[src/rtl/fetch_pkg.sv]
// fetch_pkg: shared types and defaults for the instruction fetch unit.
//   XLEN_DEF / ILEN_DEF : default PC/address and instruction widths
//   PC_INC              : sequential PC step in bytes
//   fetch_state_e       : FETCH (issuing) / DRAIN (discarding stale responses)
//   fetch_entry_t       : {pc, instr} record at the default widths
package fetch_pkg;

    localparam int unsigned XLEN_DEF = 32;
    localparam int unsigned ILEN_DEF = 32;
    localparam int unsigned PC_INC   = 4;

    typedef enum logic [0:0] {
        FETCH,
        DRAIN
    } fetch_state_e;

    // Field order matches the {pc, instr} packing used in the instruction buffer.
    typedef struct packed {
        logic [XLEN_DEF-1:0] pc;
        logic [ILEN_DEF-1:0] instr;
    } fetch_entry_t;

endpackage

[src/rtl/fetch_fifo.sv]
// fetch_fifo: synchronous FIFO with flush, used for pending PCs and the
// decode instruction buffer.
//   clk, reset        : clock, synchronous active-high reset
//   flush             : empties the FIFO at the next edge (wins over push)
//   push, push_data   : write port; ignored when full
//   pop, pop_data     : read port; pop_data shows the head (valid when !empty)
//   count, empty, full: occupancy status
// DEPTH must be a power of two so the pointers wrap naturally.
module fetch_fifo #(
    parameter int unsigned WIDTH = 32,
    parameter int unsigned DEPTH = 4,
    localparam int unsigned AW   = $clog2(DEPTH),
    localparam int unsigned CW   = AW + 1
) (
    input  logic             clk,
    input  logic             reset,
    input  logic             flush,
    input  logic             push,
    input  logic [WIDTH-1:0] push_data,
    input  logic             pop,
    output logic [WIDTH-1:0] pop_data,
    output logic [CW-1:0]    count,
    output logic             empty,
    output logic             full
);

    logic [WIDTH-1:0] mem [DEPTH];
    logic [AW-1:0]    rd_ptr_q;
    logic [AW-1:0]    wr_ptr_q;
    logic [CW-1:0]    count_q;
    logic             do_push;
    logic             do_pop;

    assign empty    = (count_q == '0);
    assign full     = (count_q == CW'(DEPTH));
    assign count    = count_q;
    assign pop_data = mem[rd_ptr_q];
    assign do_push  = push & ~full;
    assign do_pop   = pop & ~empty;

    always_ff @(posedge clk) begin
        if (reset || flush) begin
            rd_ptr_q <= '0;
            wr_ptr_q <= '0;
            count_q  <= '0;
        end else begin
            if (do_push) wr_ptr_q <= wr_ptr_q + 1'b1;
            if (do_pop)  rd_ptr_q <= rd_ptr_q + 1'b1;
            count_q <= count_q + CW'(do_push) - CW'(do_pop);
        end
    end

    // Storage needs no reset; the pointers define what is valid.
    always_ff @(posedge clk) begin
        if (do_push) mem[wr_ptr_q] <= push_data;
    end

endmodule

[src/rtl/fetch_unit.sv]
// fetch_unit: in-order instruction fetch with credit-limited requests, a
// decode-side instruction buffer, and redirect flush with stale-response drop.
//   clk, reset                         : clock, synchronous active-high reset
//   pc_in / pc_next / pc_en            : PC register data_out / data_in / enable
//   redirect_valid / redirect_pc       : branch/jump redirect
//   imem_req_valid/ready/addr          : memory request channel
//   imem_rsp_valid / imem_rsp_data     : in-order memory responses
//   out_valid/ready, out_pc, out_instr : decode handshake, head of buffer
// Optional: define FETCH_PERF_EN to add perf_stall_cnt / perf_flush_cnt
// (saturating 32-bit counters of stalled FETCH cycles and redirect cycles).
module fetch_unit
    import fetch_pkg::*;
#(
    parameter int unsigned XLEN  = XLEN_DEF,
    parameter int unsigned ILEN  = ILEN_DEF,
    parameter int unsigned DEPTH = 4
) (
    input  logic            clk,
    input  logic            reset,
    input  logic [XLEN-1:0] pc_in,
    output logic [XLEN-1:0] pc_next,
    output logic            pc_en,
    input  logic            redirect_valid,
    input  logic [XLEN-1:0] redirect_pc,
    output logic            imem_req_valid,
    input  logic            imem_req_ready,
    output logic [XLEN-1:0] imem_req_addr,
    input  logic            imem_rsp_valid,
    input  logic [ILEN-1:0] imem_rsp_data,
    output logic            out_valid,
    input  logic            out_ready,
    output logic [XLEN-1:0] out_pc,
    output logic [ILEN-1:0] out_instr
`ifdef FETCH_PERF_EN
    ,
    output logic [31:0]     perf_stall_cnt,
    output logic [31:0]     perf_flush_cnt
`endif
);

    localparam int unsigned CW = $clog2(DEPTH) + 1;

    fetch_state_e   state_q, state_d;
    logic [CW-1:0]  inflight_q, inflight_d;
    logic [CW-1:0]  drop_cnt_q, drop_cnt_d;
    logic [CW-1:0]  remaining;
    logic [CW:0]    occupancy;
    logic           credit_ok;
    logic           issue;
    logic           req_hs;
    logic           rsp_ok;
    logic           rsp_take;

    logic [XLEN-1:0]      pend_pc;
    logic [CW-1:0]        pend_count;
    logic                 pend_empty;
    logic                 pend_full;
    logic [XLEN+ILEN-1:0] buf_head;
    logic [CW-1:0]        buf_count;
    logic                 buf_empty;
    logic                 buf_full;

    // Outstanding requests plus buffered entries never exceed DEPTH, so a
    // response always has a buffer slot.
    assign occupancy = {1'b0, inflight_q} + {1'b0, buf_count};
    assign credit_ok = occupancy < (CW + 1)'(DEPTH);
    assign issue     = ~reset & (state_q == FETCH) & credit_ok & ~redirect_valid;
    assign req_hs    = issue & imem_req_ready;

    // A response with nothing outstanding is ignored.
    assign rsp_ok    = ~reset & imem_rsp_valid & (inflight_q != '0);
    assign rsp_take  = rsp_ok & (state_q == FETCH) & ~redirect_valid;
    assign remaining = inflight_q - CW'(rsp_ok);

    assign imem_req_valid = issue;
    assign imem_req_addr  = pc_in;
    assign pc_en          = ~reset & (redirect_valid | req_hs);
    assign pc_next        = redirect_valid ? redirect_pc : pc_in + XLEN'(PC_INC);

    assign out_valid = ~reset & ~buf_empty;
    assign out_pc    = buf_head[XLEN+ILEN-1:ILEN];
    assign out_instr = buf_head[ILEN-1:0];

    fetch_fifo #(
        .WIDTH (XLEN),
        .DEPTH (DEPTH)
    ) u_pend_fifo (
        .clk       (clk),
        .reset     (reset),
        .flush     (redirect_valid),
        .push      (req_hs),
        .push_data (pc_in),
        .pop       (rsp_take),
        .pop_data  (pend_pc),
        .count     (pend_count),
        .empty     (pend_empty),
        .full      (pend_full)
    );

    fetch_fifo #(
        .WIDTH (XLEN + ILEN),
        .DEPTH (DEPTH)
    ) u_instr_buf (
        .clk       (clk),
        .reset     (reset),
        .flush     (redirect_valid),
        .push      (rsp_take),
        .push_data ({pend_pc, imem_rsp_data}),
        .pop       (out_valid & out_ready),
        .pop_data  (buf_head),
        .count     (buf_count),
        .empty     (buf_empty),
        .full      (buf_full)
    );

    always_comb begin
        state_d    = state_q;
        inflight_d = inflight_q;
        drop_cnt_d = drop_cnt_q;
        if (redirect_valid) begin
            // Everything still outstanding after this cycle is stale.
            inflight_d = remaining;
            drop_cnt_d = remaining;
            state_d    = (remaining != '0) ? DRAIN : FETCH;
        end else begin
            unique case (state_q)
                FETCH: begin
                    inflight_d = inflight_q + CW'(req_hs) - CW'(rsp_take);
                end
                DRAIN: begin
                    if (rsp_ok) begin
                        inflight_d = inflight_q - 1'b1;
                        drop_cnt_d = drop_cnt_q - 1'b1;
                        if (drop_cnt_q == CW'(1)) state_d = FETCH;
                    end
                end
                default: state_d = FETCH;
            endcase
        end
    end

    always_ff @(posedge clk) begin
        if (reset) begin
            state_q    <= FETCH;
            inflight_q <= '0;
            drop_cnt_q <= '0;
        end else begin
            state_q    <= state_d;
            inflight_q <= inflight_d;
            drop_cnt_q <= drop_cnt_d;
        end
    end

`ifdef FETCH_PERF_EN
    always_ff @(posedge clk) begin
        if (reset) begin
            perf_stall_cnt <= '0;
            perf_flush_cnt <= '0;
        end else begin
            if ((state_q == FETCH) && !req_hs && !redirect_valid && (perf_stall_cnt != '1)) begin
                perf_stall_cnt <= perf_stall_cnt + 32'd1;
            end
            if (redirect_valid && (perf_flush_cnt != '1)) begin
                perf_flush_cnt <= perf_flush_cnt + 32'd1;
            end
        end
    end
`endif

`ifndef SYNTHESIS
    rsp_without_request: assert property (@(posedge clk) disable iff (reset)
        imem_rsp_valid |-> (inflight_q != '0));
    pend_tracks_inflight: assert property (@(posedge clk) disable iff (reset)
        (state_q == FETCH) |-> (pend_count == inflight_q));
    rsp_has_pending_pc: assert property (@(posedge clk) disable iff (reset)
        rsp_take |-> !pend_empty);
    no_push_when_full: assert property (@(posedge clk) disable iff (reset)
        !((req_hs && pend_full) || (rsp_take && buf_full)));
`endif

endmodule

[config.mk]
export PLATFORM = asap7
export DESIGN_NAME = fetch_unit
export DESIGN_NICKNAME = d
export VERILOG_FILES = /design/src/rtl/fetch_pkg.sv /design/src/rtl/fetch_fifo.sv /design/src/rtl/fetch_unit.sv
export SDC_FILE = /design/constraint.sdc
export NUM_CORES = 1
export LEC_CHECK = 0
export BUFFER_PORTS_ARGS = -buffer_cell BUFx2_ASAP7_75t_R
export CAP_MARGIN = 15
export CORE_UTILIZATION = 54
export CORNER = TC
export CTS_CLUSTER_DIAMETER = 50
export DETAILED_ROUTE_END_ITERATION = 16
export PLACE_DENSITY = 0.79
export SLEW_MARGIN = 20
export SYNTH_ARGS = -nofsm -noshare
export SYNTH_HDL_FRONTEND = slang
export SYNTH_HIERARCHICAL = 1
export SYNTH_MINIMUM_KEEP_SIZE = 0
export SYNTH_SLANG_ARGS = --single-unit
[constraint.sdc]
# times in ps, capacitances in fF
create_clock -name clk -period 395 [get_ports clk]
set_input_delay 79 -clock clk [delete_from_list [all_inputs] [get_ports clk]]
set_output_delay 79 -clock clk [all_outputs]
set_load 10 [all_outputs]
# Word-level counts from Yosys, hierarchy flattened
# Memories as Yosys holds them, arrays and structs flattened. A register that Yosys moved wholly into a read port is not among the register bits.
# Index checks and enable logic that the tools add are counted.
# word_totals
ramBits	384
reg_bits	21
mem_count	2
word_cells	82
output_inout_bits	131
inputBits	102
# classes
bitwise_logic	23
n_addsub	15
n_reduce_logical	8
mux	20
magnitude_cmp	1
eq_ne	4
# memory_table
name	depth	word_bits	read_ports	rd_ports_with_merged_regs	wr	line	source
u_instr_buf.mem	4	64	1	1	1	fetch_fifo.sv:27	logic [WIDTH-1:0] mem [DEPTH];
u_pend_fifo.mem	4	32	1	1	1	fetch_fifo.sv:27	
# op_table
cell	n
adder 32 x 3 -> 32 bit, second input constant	1
two-way mux 32 bit	1
bitwise AND 1 bit	15
two-way mux 3 bit	5
subtractor 3 x 1 -> 3 bit	4
adder 3 x 1 -> 3 bit	3
two-way mux 1 bit	9
adder 2 x 1 -> 2 bit, second input constant	4
two-way mux 2 bit	4
inverter 1 bit	7
equality test 3 bit, second input constant	2
zero test 3 bit	2
case mux 3 bit (2 select lines)	1
nonzero test 3 bit	2
subtractor 3 x 1 -> 3 bit, second input constant	2
adder 3 x 3 -> 4 bit	1
less-than comparator 4 x 3 -> 1 bit, second input constant	1
nonzero test 2 bit	2
equality test 3 x 1 -> 1 bit, second input constant	1
!= test 3 x 2 -> 1 bit, second input constant	1
AND reduction 2 bit	1
logical OR 1 bit	1
OR 1 bit	1

# Logic depth before layout (Yosys ltp)
# Gate-level depths: netlist of run 1.
# logic_depth
ltp_word	9
ltp_mapped	13
mapped_depth_nobuf	11

# By module
# Netlist of run 1, hierarchy kept.
# modules_own_cells
mod	cells_per_inst	area_per_inst_um2	seq_area_each_um2	instances
fetch_fifo at u_instr_buf	1386	176.680	77.274	1
fetch_fifo at u_pend_fifo	751	93.589	39.949	1
fetch_unit	254	26.054	2.041	1

# Least setup slack after synthesis of run 1
# No wires, ideal clock.
# synth_path
path_type	input-to-reg
start	in reset
end	reg u_pend_fifo.count_q[2], in the netlist u_pend_fifo/count[2]
required_ps	377.0
setup_time_ps	18.0
path_buffers	3
slack_ps	-11.4
cell_stages	12
arrival_ps	388.5
path_cell_list	BUFx3 INVx1 AND3x1 AND4x1 BUFx3 BUFx2 XOR2x2 NAND2x1 FAx1 XNOR2x2 XNOR2x2 AND2x2
# synth_between
elab_chain_cells	8
# synth_lines
element	line	source
start: declaration	fetch_unit.sv:19	input logic reset,
inverter 1 bit	fetch_unit.sv:67	assign issue = ~reset & (state_q == FETCH) & credit_ok & ~redirect_valid;
bitwise AND 1 bit (3 in a row)	fetch_unit.sv:67	
bitwise AND 1 bit	fetch_unit.sv:68	assign req_hs = issue & imem_req_ready;
via req_hs	fetch_unit.sv:50	logic req_hs;
bitwise AND 1 bit	fetch_fifo.sv:38	assign do_push = push & ~full;
adder 3 x 1 -> 3 bit	fetch_fifo.sv:49	count_q <= count_q + CW'(do_push) - CW'(do_pop);
subtractor 3 x 1 -> 3 bit	fetch_fifo.sv:49	
end signal: assignment	fetch_fifo.sv:49	
end: declaration	fetch_fifo.sv:30	logic [CW-1:0] count_q;
# The timed path passes the listed nets, and every way through them passes these cells.
# A chain may end at the register's enable or synchronous reset.

==> metrics.cfg, run 1 <==
[yosys]
syn_inst = 2391
syn_nets = 2496
ys.warnings.count = 34
synth_flop_cell = DFFHQNx1
yosysUniqueCellTypes = 36
postSynth.asyncResetShare = 0
avgSynthCellArea_sq_um = 0.124
syn-cell-area_sq_um = 296
synth_seq_area_share = 0.402
ys_seq_elements = 409

[floorplanning]
die_w_um = 25.4
start_util = 0.546
pin_count = 233
coreArea_sq_um = 543
row_count = 86
dieArea_sq_um = 646
die_y_um = 25.4

[placed_design]
dp_hpwl_um = 3950
gp_congestion = 0.567
dpl-instance-area_sq_um = 310
portBuffers = 232

[sta]
setup_tns_ps = -1228
fmax_mhz = 2370
hold_viol_final = 0
whs_ps = 8.11
slew_viol_final = 0
rsz0062_at_grt = true
worst_pin_slew_ps = 235
slew_headroom = 0.264
skew_ps = 9.70
fin_crit_sh = 1.07
setup_violations = 75
worst_slack_ps = -26.1
period_needed_ps = 421

[worst_setup_path]
crit_path_end = out_pc[19]
path_common_cell = BUFx6f
critPathMaxStageDelay_ps = 71
path_buf_inv = 4
end_kind = output pin
reg2regPathDepth = 8
critPathArrivalTime_ps = 342
crit_cells = 7
critPathSlowestCell = DFFHQNx3
reg2reg_from = inflight_q[2]
cp_max_fo = 8
crit_required_ps = 316
criticalPathCategory = reg -> out
r2r_setup_slack_ps = 2
path_delay_family = buffers and inverters
crit_chain = BUFx6f > BUFx16f > BUFx12f > NAND2x2 > OA211x2 > AO21x1 > BUFx6f
reg2reg_to = u_instr_buf/mem[0][15]
start_kind = flip-flop

[cts]
clk_pin_slew_ps = 24
cts-root-buf = BUFx8
cts_made_buffers = 23
htreeDepth = 1
cts_tree = done
cts_num_sinks = 409
clock_latency_ps = 94
ctsLongestPathBuffers = 3

[route]
drt-vias-per-instance = 7.49
first_pass_iters = 4
drc = 0
drt_wl_total_um = 6320
drtIter0Drc = 467
wl_per_cell_um = 2.29
num_vias = 20700
ant_nets = 0

[status]
violations = setup timing
status = finished with violations

[cells_and_area]
area_growth_pct = 14.2
fillers = 2636
fin_nets = 2679
n_antenna_cell = 0
layout_common_cells = AO21x1 (466), DFFHQNx1 (404), NOR2x1 (273)
postLayoutCellArea_sq_um = 338
final_util = 0.623
drive_above_1_share = 0.313
final_common_cell = AO21x1

[power]
p_int_uw = 2700
p_clk_frac = 0.233
p_leak_uw = 0.359
p_sw_frac = 0.333
ir_worst_vdd_uv = 4330
power.density_nw_per_um2 = 12000
pwr-share-comb = 0.364
seq_power_share = 0.403
p_sw_uw = 1350

[global_route]
overflow = 0
grt_pass1_vias = 19300
track_usage = 0.115
grt_max_degree = 70
grt_pass1_wl_um = 9770

[flow_run]
maxCapViolations = 0

[min_path]
hold_path.class = in -> reg
holdPathStages = 2

-- state kept, by name, summed over array words and instances (netlist names), named ones only --
signal and flops:
drop_cnt_q 3, inflight_q 3, state_q 1, u_instr_buf/count 3, u_instr_buf/mem 256, u_instr_buf/rd_ptr_q 2, u_instr_buf/wr_ptr_q 2, u_pend_fifo/count 3
u_pend_fifo/mem 128, u_pend_fifo/rd_ptr_q 2, u_pend_fifo/wr_ptr_q 2
-- synth_stat cells, drive strengths merged (9+ instances only) --
library cell  count  area [sq um]
AOI21           135          15.7
NOR2            274          24.0
INV             258          11.3
DFFHQN          409           119
XNOR2            16          2.57
AND2             43          3.94
XOR2             24          3.92
BUF             218          19.8
AND4             11          1.12
AND3             93          8.14
NAND2           151          13.5
OA211           111          12.9
OA21             40          4.08
OR3               9         0.787
AO21            576          51.9
-- timing repair --
item,in CTS,in global routing
hold buffers,0,0
endpoints found under the setup margin,79,78
pin swaps,28,5
endpoints found under the hold margin,0,0
gates cloned,23,5
gates resized for setup,351,43
setup buffers,14,3
-- cells by family after synthesis --
| logic type | Yosys count | synth area share |
|---|---|---|
| fa+ha+maj | 3 | 0.00207 |
| compound gates | 873 | 0.291 |
| buf+inv | 476 | 0.105 |
| flops | 409 | 0.402 |
| simple gates | 590 | 0.178 |
| xor+xnor | 40 | 0.0219 |
-- power groups by stage --
| stage | registers [uW] | clock network (uW) | logic [uW] |
|---|---|---|---|
| 2_1_floorplan | 1660 | 0 | 1070 |
| 3_5_place_dp | 1670 | 0 | 1300 |
| 3_3_place_gp | 1670 | 0 | 1290 |
| 6_report | 1630 | 944 | 1470 |
| 4_1_cts | 1630 | 949 | 1470 |
| 5_1_grt | 1640 | 985 | 1520 |
-- cell type report --
class	instances	area [sq um]	area share
clock buffers	33	9.20	0.0272
clock inverters	8	1.01	0.00297
inverters	258	11.4	0.0337
multi-input cells	1506	148	0.438
flip-flops and latches	409	119	0.353
well taps	172	5.02	0.0148
repair buffers	376	44.0	0.130
-- routing by layer --
layer | vias to the layer above | track usage | wire [um]
M2 | 11200 | 0.267 | 2470
M7 | - | 0 | 0
M4 | 142 | 0.0287 | 613
M6 | 0 | 0 | 0
M1 | 8190 | - | -
M5 | 0 | 0.0170 | 127
M3 | 1168 | 0.242 | 3110
-- worst min path at each step --
stage / endpoint / slack, ps / start
global placement: u_pend_fifo/mem[2][11] / 55 / u_pend_fifo/mem[2][11]
finish: u_instr_buf/mem[2][29] / 8 / imem_rsp_data[29]
global route: u_instr_buf/mem[3][28] / 4 / imem_rsp_data[28]
CTS: u_instr_buf/mem[3][28] / 7 / imem_rsp_data[28]
detailed placement: u_pend_fifo/mem[1][11] / 56 / u_pend_fifo/mem[1][11]
floorplan: u_pend_fifo/mem[2][11] / 54 / u_pend_fifo/mem[2][11]
-- metrics by stage --
| stage | setup WS (ps) | std cells | power, uW |
|---|---|---|---|
| final | -26.1 | 2762 | 4050 |
| after global routing | -36.8 | 2762 | 4140 |
| after CTS | -27.3 | 2755 | 4060 |
| after detailed placement | -38.6 | 2678 | 2970 |
| after global placement | -36.0 | 2678 | 2960 |
| after floorplan | -2.42 | 2391 | 2740 |
-- worst register-to-register path, stage by stage (launching register included) --
cell,delay (ps)
DFFHQNx1,73
AND3x1,35
OR3x1,23
NOR2x1,32
BUFx3,40
OA211x2,49
BUFx10,37
NOR2x1,68
AO21x2,23
No activity file was read; power rests on OpenSTA's default activity.
==> run 2, diff against run 1 <==
Settings changed: CORE_UTILIZATION 54 to 60, PLACE_DENSITY 0.79 to 0.82.
Clock period 395 ps to 480 ps, I/O delays scaled along.
==> run 2 against run 1 <==
The run still ends with setup timing unresolved. Clock power is 23% lower. Routed wire length down 7.7%. Clock-buffer cell count did not move.
==> metrics.cfg, run 2 (same netlist as run 1, synthesis figures left out) <==
[route]
wl_per_cell_um = 2.19  ; was 2.29 um
wl_m3_um = 2860  ; was 3110 um
first_pass_iters = 4  ; unchanged
ant_nets = 0  ; unchanged
drtIter0Drc = 550  ; was 467
drt_wl_total_um = 5830  ; was 6320 um
drc = 0  ; unchanged
wl_m4_um = 614  ; was 613 um
topRoutingLayerUsed = M5  ; unchanged
wl_m2_um = 2270  ; was 2470 um
num_vias = 20100  ; was 20,700
drt-vias-per-instance = 7.55  ; was 7.49

[floorplanning]
dieArea_sq_um = 587  ; was 646 sq um
die_y_um = 24.2  ; was 25.4 um
row_count = 82  ; was 86
pin_count = 233  ; unchanged
coreArea_sq_um = 491  ; was 543 sq um
die_w_um = 24.2  ; was 25.4 um
start_util = 0.603  ; was 0.546

[cells_and_area]
largest_reg_flops = 256  ; unchanged
registers.top_by_ff_count = u_instr_buf/mem  ; unchanged
fin_cells = 2665  ; was 2,762
n_antenna_cell = 0  ; unchanged
reg_top3 = u_instr_buf/mem: 256 flops, u_pend_fifo/mem: 128 flops  ; unchanged
layout_common_cells = AO21x1 (469), DFFHQNx1 (403), NOR2x1 (274)  ; was AO21x1 (466), DFFHQNx1 (404), NOR2x1 (273)
area_growth_pct = 6.06  ; was 14.2%
drive_above_1_share = 0.274  ; was 0.313
final_common_cell = AO21x1  ; unchanged
fillers = 2526  ; was 2,636
fin_nets = 2591  ; was 2,679

[worst_setup_path]
criticalPathCategory = reg -> out  ; unchanged
cp_max_fo = 39  ; was 8
reg2regPathDepth = 7  ; was 8
end_kind = output pin  ; unchanged
critPathArrivalTime_ps = 385  ; was 342 ps
start_kind = flip-flop  ; unchanged
crit_required_ps = 384  ; was 316 ps

[sta]
rsz0062_at_grt = true  ; unchanged
fin_crit_sh = 1.00
skew_ps = 10.9  ; was 9.70 ps
worst_slack_ps = -1.44  ; was -26.1 ps
fmax_mhz = 2080
hold_viol_final = 0  ; unchanged
slew_viol_final = 0  ; unchanged
setup_violations = 5  ; was 75
slew_headroom = 0.273  ; was 0.264
worst_pin_slew_ps = 232  ; was 235 ps
period_needed_ps = 481

[min_path]
holdPathStages = 2  ; unchanged
hold_path.class = in -> reg  ; unchanged

[global_route]
overflow = 0  ; unchanged
track_usage = 0.117  ; was 0.115
grt_max_degree = 129  ; was 70
grt_pass1_vias = 18800  ; was 19,300
grt_pass1_wl_um = 9230  ; was 9770 um

[cts]
cts_made_buffers = 22  ; was 23
cts_tree = done  ; unchanged
cts_num_sinks = 409  ; unchanged
clock_latency_ps = 94  ; about the same
ctsLongestPathBuffers = 3  ; unchanged
cts-root-buf = BUFx8  ; unchanged
htreeDepth = 1  ; unchanged
hold_buffers = 0  ; unchanged
clk_pin_slew_ps = 19  ; was 24 ps

[power]
pwr-share-comb = 0.339  ; was 0.364
p_clk_frac = 0.231  ; was 0.233
p_int_uw = 2060  ; was 2700 uW
p_total_uw = 3130  ; was 4050 uW
ir_worst_vdd_uv = 5030  ; was 4330 uV
p_sw_frac = 0.343  ; was 0.333
p_leak_uw = 0.302  ; was 0.359 uW
power.density_nw_per_um2 = 9960  ; was 12,000 nW/um^2
seq_power_share = 0.429  ; was 0.403
p_sw_uw = 1070  ; was 1350 uW

[placed_design]
gp_congestion = 0.562  ; was 0.567
placed_cells = 2624  ; was 2,678
place_ws_ps = -1.19  ; was -38.6 ps
dp_hpwl_um = 3760  ; was 3950 um
portBuffers = 232  ; unchanged

[status]
violations = setup timing  ; unchanged
status = finished with violations  ; unchanged

[flow_run]
maxCapViolations = 0  ; unchanged

-- run 2: cell types whose count changed in the layout (fill, tap and decap cells not counted), sizes merged --
cell,delta
BUF,-87
INV,-2
-- run 2: metal layers --
metal / vias to the layer above / global-route usage
M7: - / 0
M6: 0 / 0
M5: 0 / 0.0142
M4: 113 / 0.0331
M3: 1166 / 0.245
M2: 10800 / 0.277
M1: 8017 / -
-- run 2: critical path, stage by stage (launching register included) --
cell	delay, ps
DFFHQNx3	90
BUFx12f	35
BUFx6f	43
OA211x2	39
AO21x1	23
BUFx2	37
-- run 2: through the flow --
step	setup TNS (ps)	cell area [sq um]	util	hold slack, ps
after floorplan	0	296	-	53.6
after global placement	0	305	0.620	54.7
final	-5.58	314	0.640	26.6
after global routing	-17.2	314	0.640	22.8
after CTS	0	314	0.639	23.8
after detailed placement	-1.19	305	0.620	55.8
-- run 2: timing repair --
| item | CTS | global route |
|---|---|---|
| resized for setup | 4 | 4 |
| pin swaps | 1 | 1 |
| setup endpoints to repair | 13 | 48 |
| setup buffers | 0 | 2 |
-- run 2: final timing paths --
check | startpoint | endpoint | slack, ps
max | flip-flop | out_instr[31] | -1
min | imem_rsp_data[5] | u_instr_buf/mem[1][5] | 27
max reg2reg | inflight_q[1] | u_instr_buf/mem[1][35] | 50
min reg2reg | u_pend_fifo/mem[1][11] | u_pend_fifo/mem[1][11] | 55
-- run 2: power groups by stage --
| stage | Combinational, uW | Sequential (uW) | Clock [uW] |
|---|---|---|---|
| after floorplan | 883 | 1370 | 0 |
| after detailed placement | 1060 | 1380 | 0 |
| after CTS | 1060 | 1350 | 728 |
| after global placement | 1050 | 1380 | 0 |
| after global routing | 1100 | 1350 | 753 |
| final | 1060 | 1340 | 724 |
-- run 2: cell type report --
cell class	instances	area, sq um	area share
Clock buffer	33	8.50	0.0270
Timing Repair Buffer	289	23.5	0.0747
Multi-Input combinational cell	1506	146	0.465
Inverter	258	11.3	0.0361
Tap cell	164	4.78	0.0152
Clock inverter	6	0.758	0.00241
Sequential cell	409	119	0.380
==> run 3, diff against run 2 <==
Settings changed: CTS_BUF_LIST set to BUFx8_ASAP7_75t_R.
==> run 3 against run 2 <==
Total power is 2.7% higher. Highest routed layer unchanged. Clock skew fell by 4.6 ps. Hold slack improved by 7.8 ps. The run now ends clean.
==> metrics.cfg, run 3 (same netlist as run 1, synthesis figures left out) <==
[floorplanning]
start_util = 0.603  ; unchanged
die_y_um = 24.2  ; unchanged
pin_count = 233  ; unchanged
dieArea_sq_um = 587  ; unchanged
row_count = 82  ; unchanged
coreArea_sq_um = 491  ; unchanged
die_w_um = 24.2  ; unchanged

[route]
num_vias = 20300  ; was 20,100
drt-vias-per-instance = 7.46  ; was 7.55
drt_wl_total_um = 5850  ; was 5830 um
wl_per_cell_um = 2.15  ; was 2.19 um
ant_nets = 0  ; unchanged
drc = 0  ; unchanged
drtIter0Drc = 499  ; was 550
first_pass_iters = 4  ; unchanged

[sta]
rsz0062_at_grt = false  ; was true
period_needed_ps = 474  ; was 481 ps
fin_crit_sh = 0.989  ; was 1.00
slew_viol_final = 0  ; unchanged
slew_headroom = 0.289  ; was 0.273
whs_ps = 34.5  ; was 26.6 ps
setup_tns_ps = 0  ; was -5.58 ps
hold_viol_final = 0  ; unchanged
setup_violations = 0  ; was 5
fmax_mhz = 2110  ; was 2080 MHz
worst_slack_ps = 5.51  ; was -1.44 ps
skew_ps = 6.32  ; was 10.9 ps
worst_pin_slew_ps = 228  ; was 232 ps

[cells_and_area]
layout_common_cells = AO21x1 (469), DFFHQNx1 (404), INVx1 (277)  ; was AO21x1 (469), DFFHQNx1 (403), NOR2x1 (274)
fin_nets = 2619  ; was 2,591
multi_input_area_sq_um = 146  ; unchanged
fillers = 2536  ; was 2,526
n_antenna_cell = 0  ; unchanged
largest_reg_flops = 256  ; unchanged
reg_top3 = u_instr_buf/mem: 256 flops, u_pend_fifo/mem: 128 flops  ; unchanged
drive_above_1_share = 0.280  ; was 0.274
seqCellArea_sq_um = 119  ; about the same
final_common_cell = AO21x1  ; unchanged
final_util = 0.646  ; was 0.640
area_growth_pct = 7.07  ; was 6.06%
registers.top_by_ff_count = u_instr_buf/mem  ; unchanged

[worst_setup_path]
critPathSlowestCell = AND4x2  ; was DFFHQNx3
cp_max_fo = 6  ; was 39
reg2reg_to = u_instr_buf/mem[1][35]  ; unchanged
end_kind = output pin  ; unchanged
crit_required_ps = 384  ; about the same
criticalPathCategory = in -> out  ; was reg -> out
critPathMaxStageDelay_ps = 53  ; was 90 ps
reg2reg_from = inflight_q[1]  ; unchanged
critPathArrivalTime_ps = 378  ; was 385 ps
reg2regPathDepth = 7  ; unchanged
r2r_setup_slack_ps = 55  ; was 50 ps
start_kind = input pin  ; was flip-flop
crit_chain = BUFx2 > AND5x2 > AND4x2 > AND3x1 > AND3x1 > XOR2x1 > AO21x2 > BUFx2  ; was BUFx12f > BUFx6f > OA211x2 > AO21x1 > BUFx2

[power]
p_sw_uw = 1080  ; was 1070 uW
ir_worst_vdd_uv = 5640  ; was 5030 uV
p_sw_frac = 0.337  ; was 0.343
p_leak_uw = 0.304  ; was 0.302 uW
power.density_nw_per_um2 = 10100  ; was 9960 nW/um^2
p_clk_frac = 0.251  ; was 0.231
seq_power_share = 0.419  ; was 0.429
p_int_uw = 2130  ; was 2060 uW
pwr-share-comb = 0.330  ; was 0.339

[min_path]
min_from = imem_rsp_data[5]  ; unchanged
holdPathStages = 2  ; unchanged
hold_path.class = in -> reg  ; unchanged
hold_path_end = u_instr_buf/mem[0][5]  ; was u_instr_buf/mem[1][5]

[cts]
cts_num_sinks = 409  ; unchanged
cts-root-buf = BUFx8  ; unchanged
clock_latency_ps = 88  ; was 94 ps
ctsLongestPathBuffers = 3  ; unchanged
cts_tree = done  ; unchanged
cts_made_buffers = 48  ; was 22
htreeDepth = 2  ; was 1
clk_pin_slew_ps = 16  ; was 19 ps

[placed_design]
portBuffers = 232  ; unchanged
dp_hpwl_um = 3760  ; unchanged
gp_congestion = 0.562  ; unchanged
place_ws_ps = -1.19  ; unchanged

[flow_run]
maxCapViolations = 0  ; unchanged

[global_route]
grt_pass1_wl_um = 9290  ; was 9230 um
track_usage = 0.119  ; was 0.117
overflow = 0  ; unchanged
grt_pass1_vias = 19000  ; was 18,800
grt_max_degree = 129  ; unchanged

[status]
status = complete, no violations  ; was finished with violations

run 3: cell count changes in the layout (fill, tap and decap cells not counted), moves of 2 or more:
cell and delta:
BUFx8 +59, BUFx3 +2, BUFx2 -3, BUFx12f -2
BUFx10 -4, INVx1 +22, INVx4 +2, BUFx16f -20
run 3: per-stage QoR:
step	total power (uW)	area, sq um	instances
floorplan	2250	296	2391
global route	3300	317	2717
global placement	2430	305	2624
detailed placement	2440	305	2624
finish	3220	317	2717
CTS	3220	317	2713
run 3: power groups by stage:
| stage | registers (uW) | logic [uW] | clock network, uW |
|---|---|---|---|
| 2_1_floorplan | 1370 | 883 | 0 |
| 3_3_place_gp | 1380 | 1050 | 0 |
| 3_5_place_dp | 1380 | 1060 | 0 |
| 4_1_cts | 1350 | 1060 | 810 |
| 5_1_grt | 1350 | 1100 | 845 |
| 6_report | 1350 | 1060 | 806 |
run 3: how the worst max path moves through the flow:
stage,startpoint,to,slack [ps],depth (start not counted)
after detailed placement,pc_in[6],pc_next[28],-1,8
after global placement,pc_in[6],pc_next[24],4,8
final,pc_in[6],pc_next[28],6,8
after global routing,flip-flop,out_instr[5],0.6,5
after floorplan,pc_in[5],pc_next[30],46,7
after CTS,flip-flop,out_pc[6],3,6
run 3: cell type report:
type                    instances  share of cell area
well taps                     164              0.0151
flip-flops and latches        409               0.376
repair buffers                291              0.0742
inverters                     258              0.0357
clock inverters                27             0.00427
multi-input cells            1506               0.460
clock buffers                  62              0.0342
run 3: critical path, delay by kind of cell:
kind | cells | cell delay (ps)
and+or+nand+nor | 4 | 178
xor gates and xnor gates | 1 | 23
AOI/OAI and AO/OA | 1 | 23
buffers and inverters | 2 | 53
run 3: repair_timing:
action                                  CTS  global route
resized for setup                         2             2
hold buffers                              0             0
pin swaps                                 0             0
endpoints found under the setup margin    4            24
setup buffers                             0             4
run 3: per-layer routing:
metal	track usage	routed length [um]	vias up
M3	0.242	2830	1198
M1	-	-	8096
M6	0	0	0
M7	0	0	-
M4	0.0390	633	151
M5	0.0179	116	0
M2	0.279	2280	10800
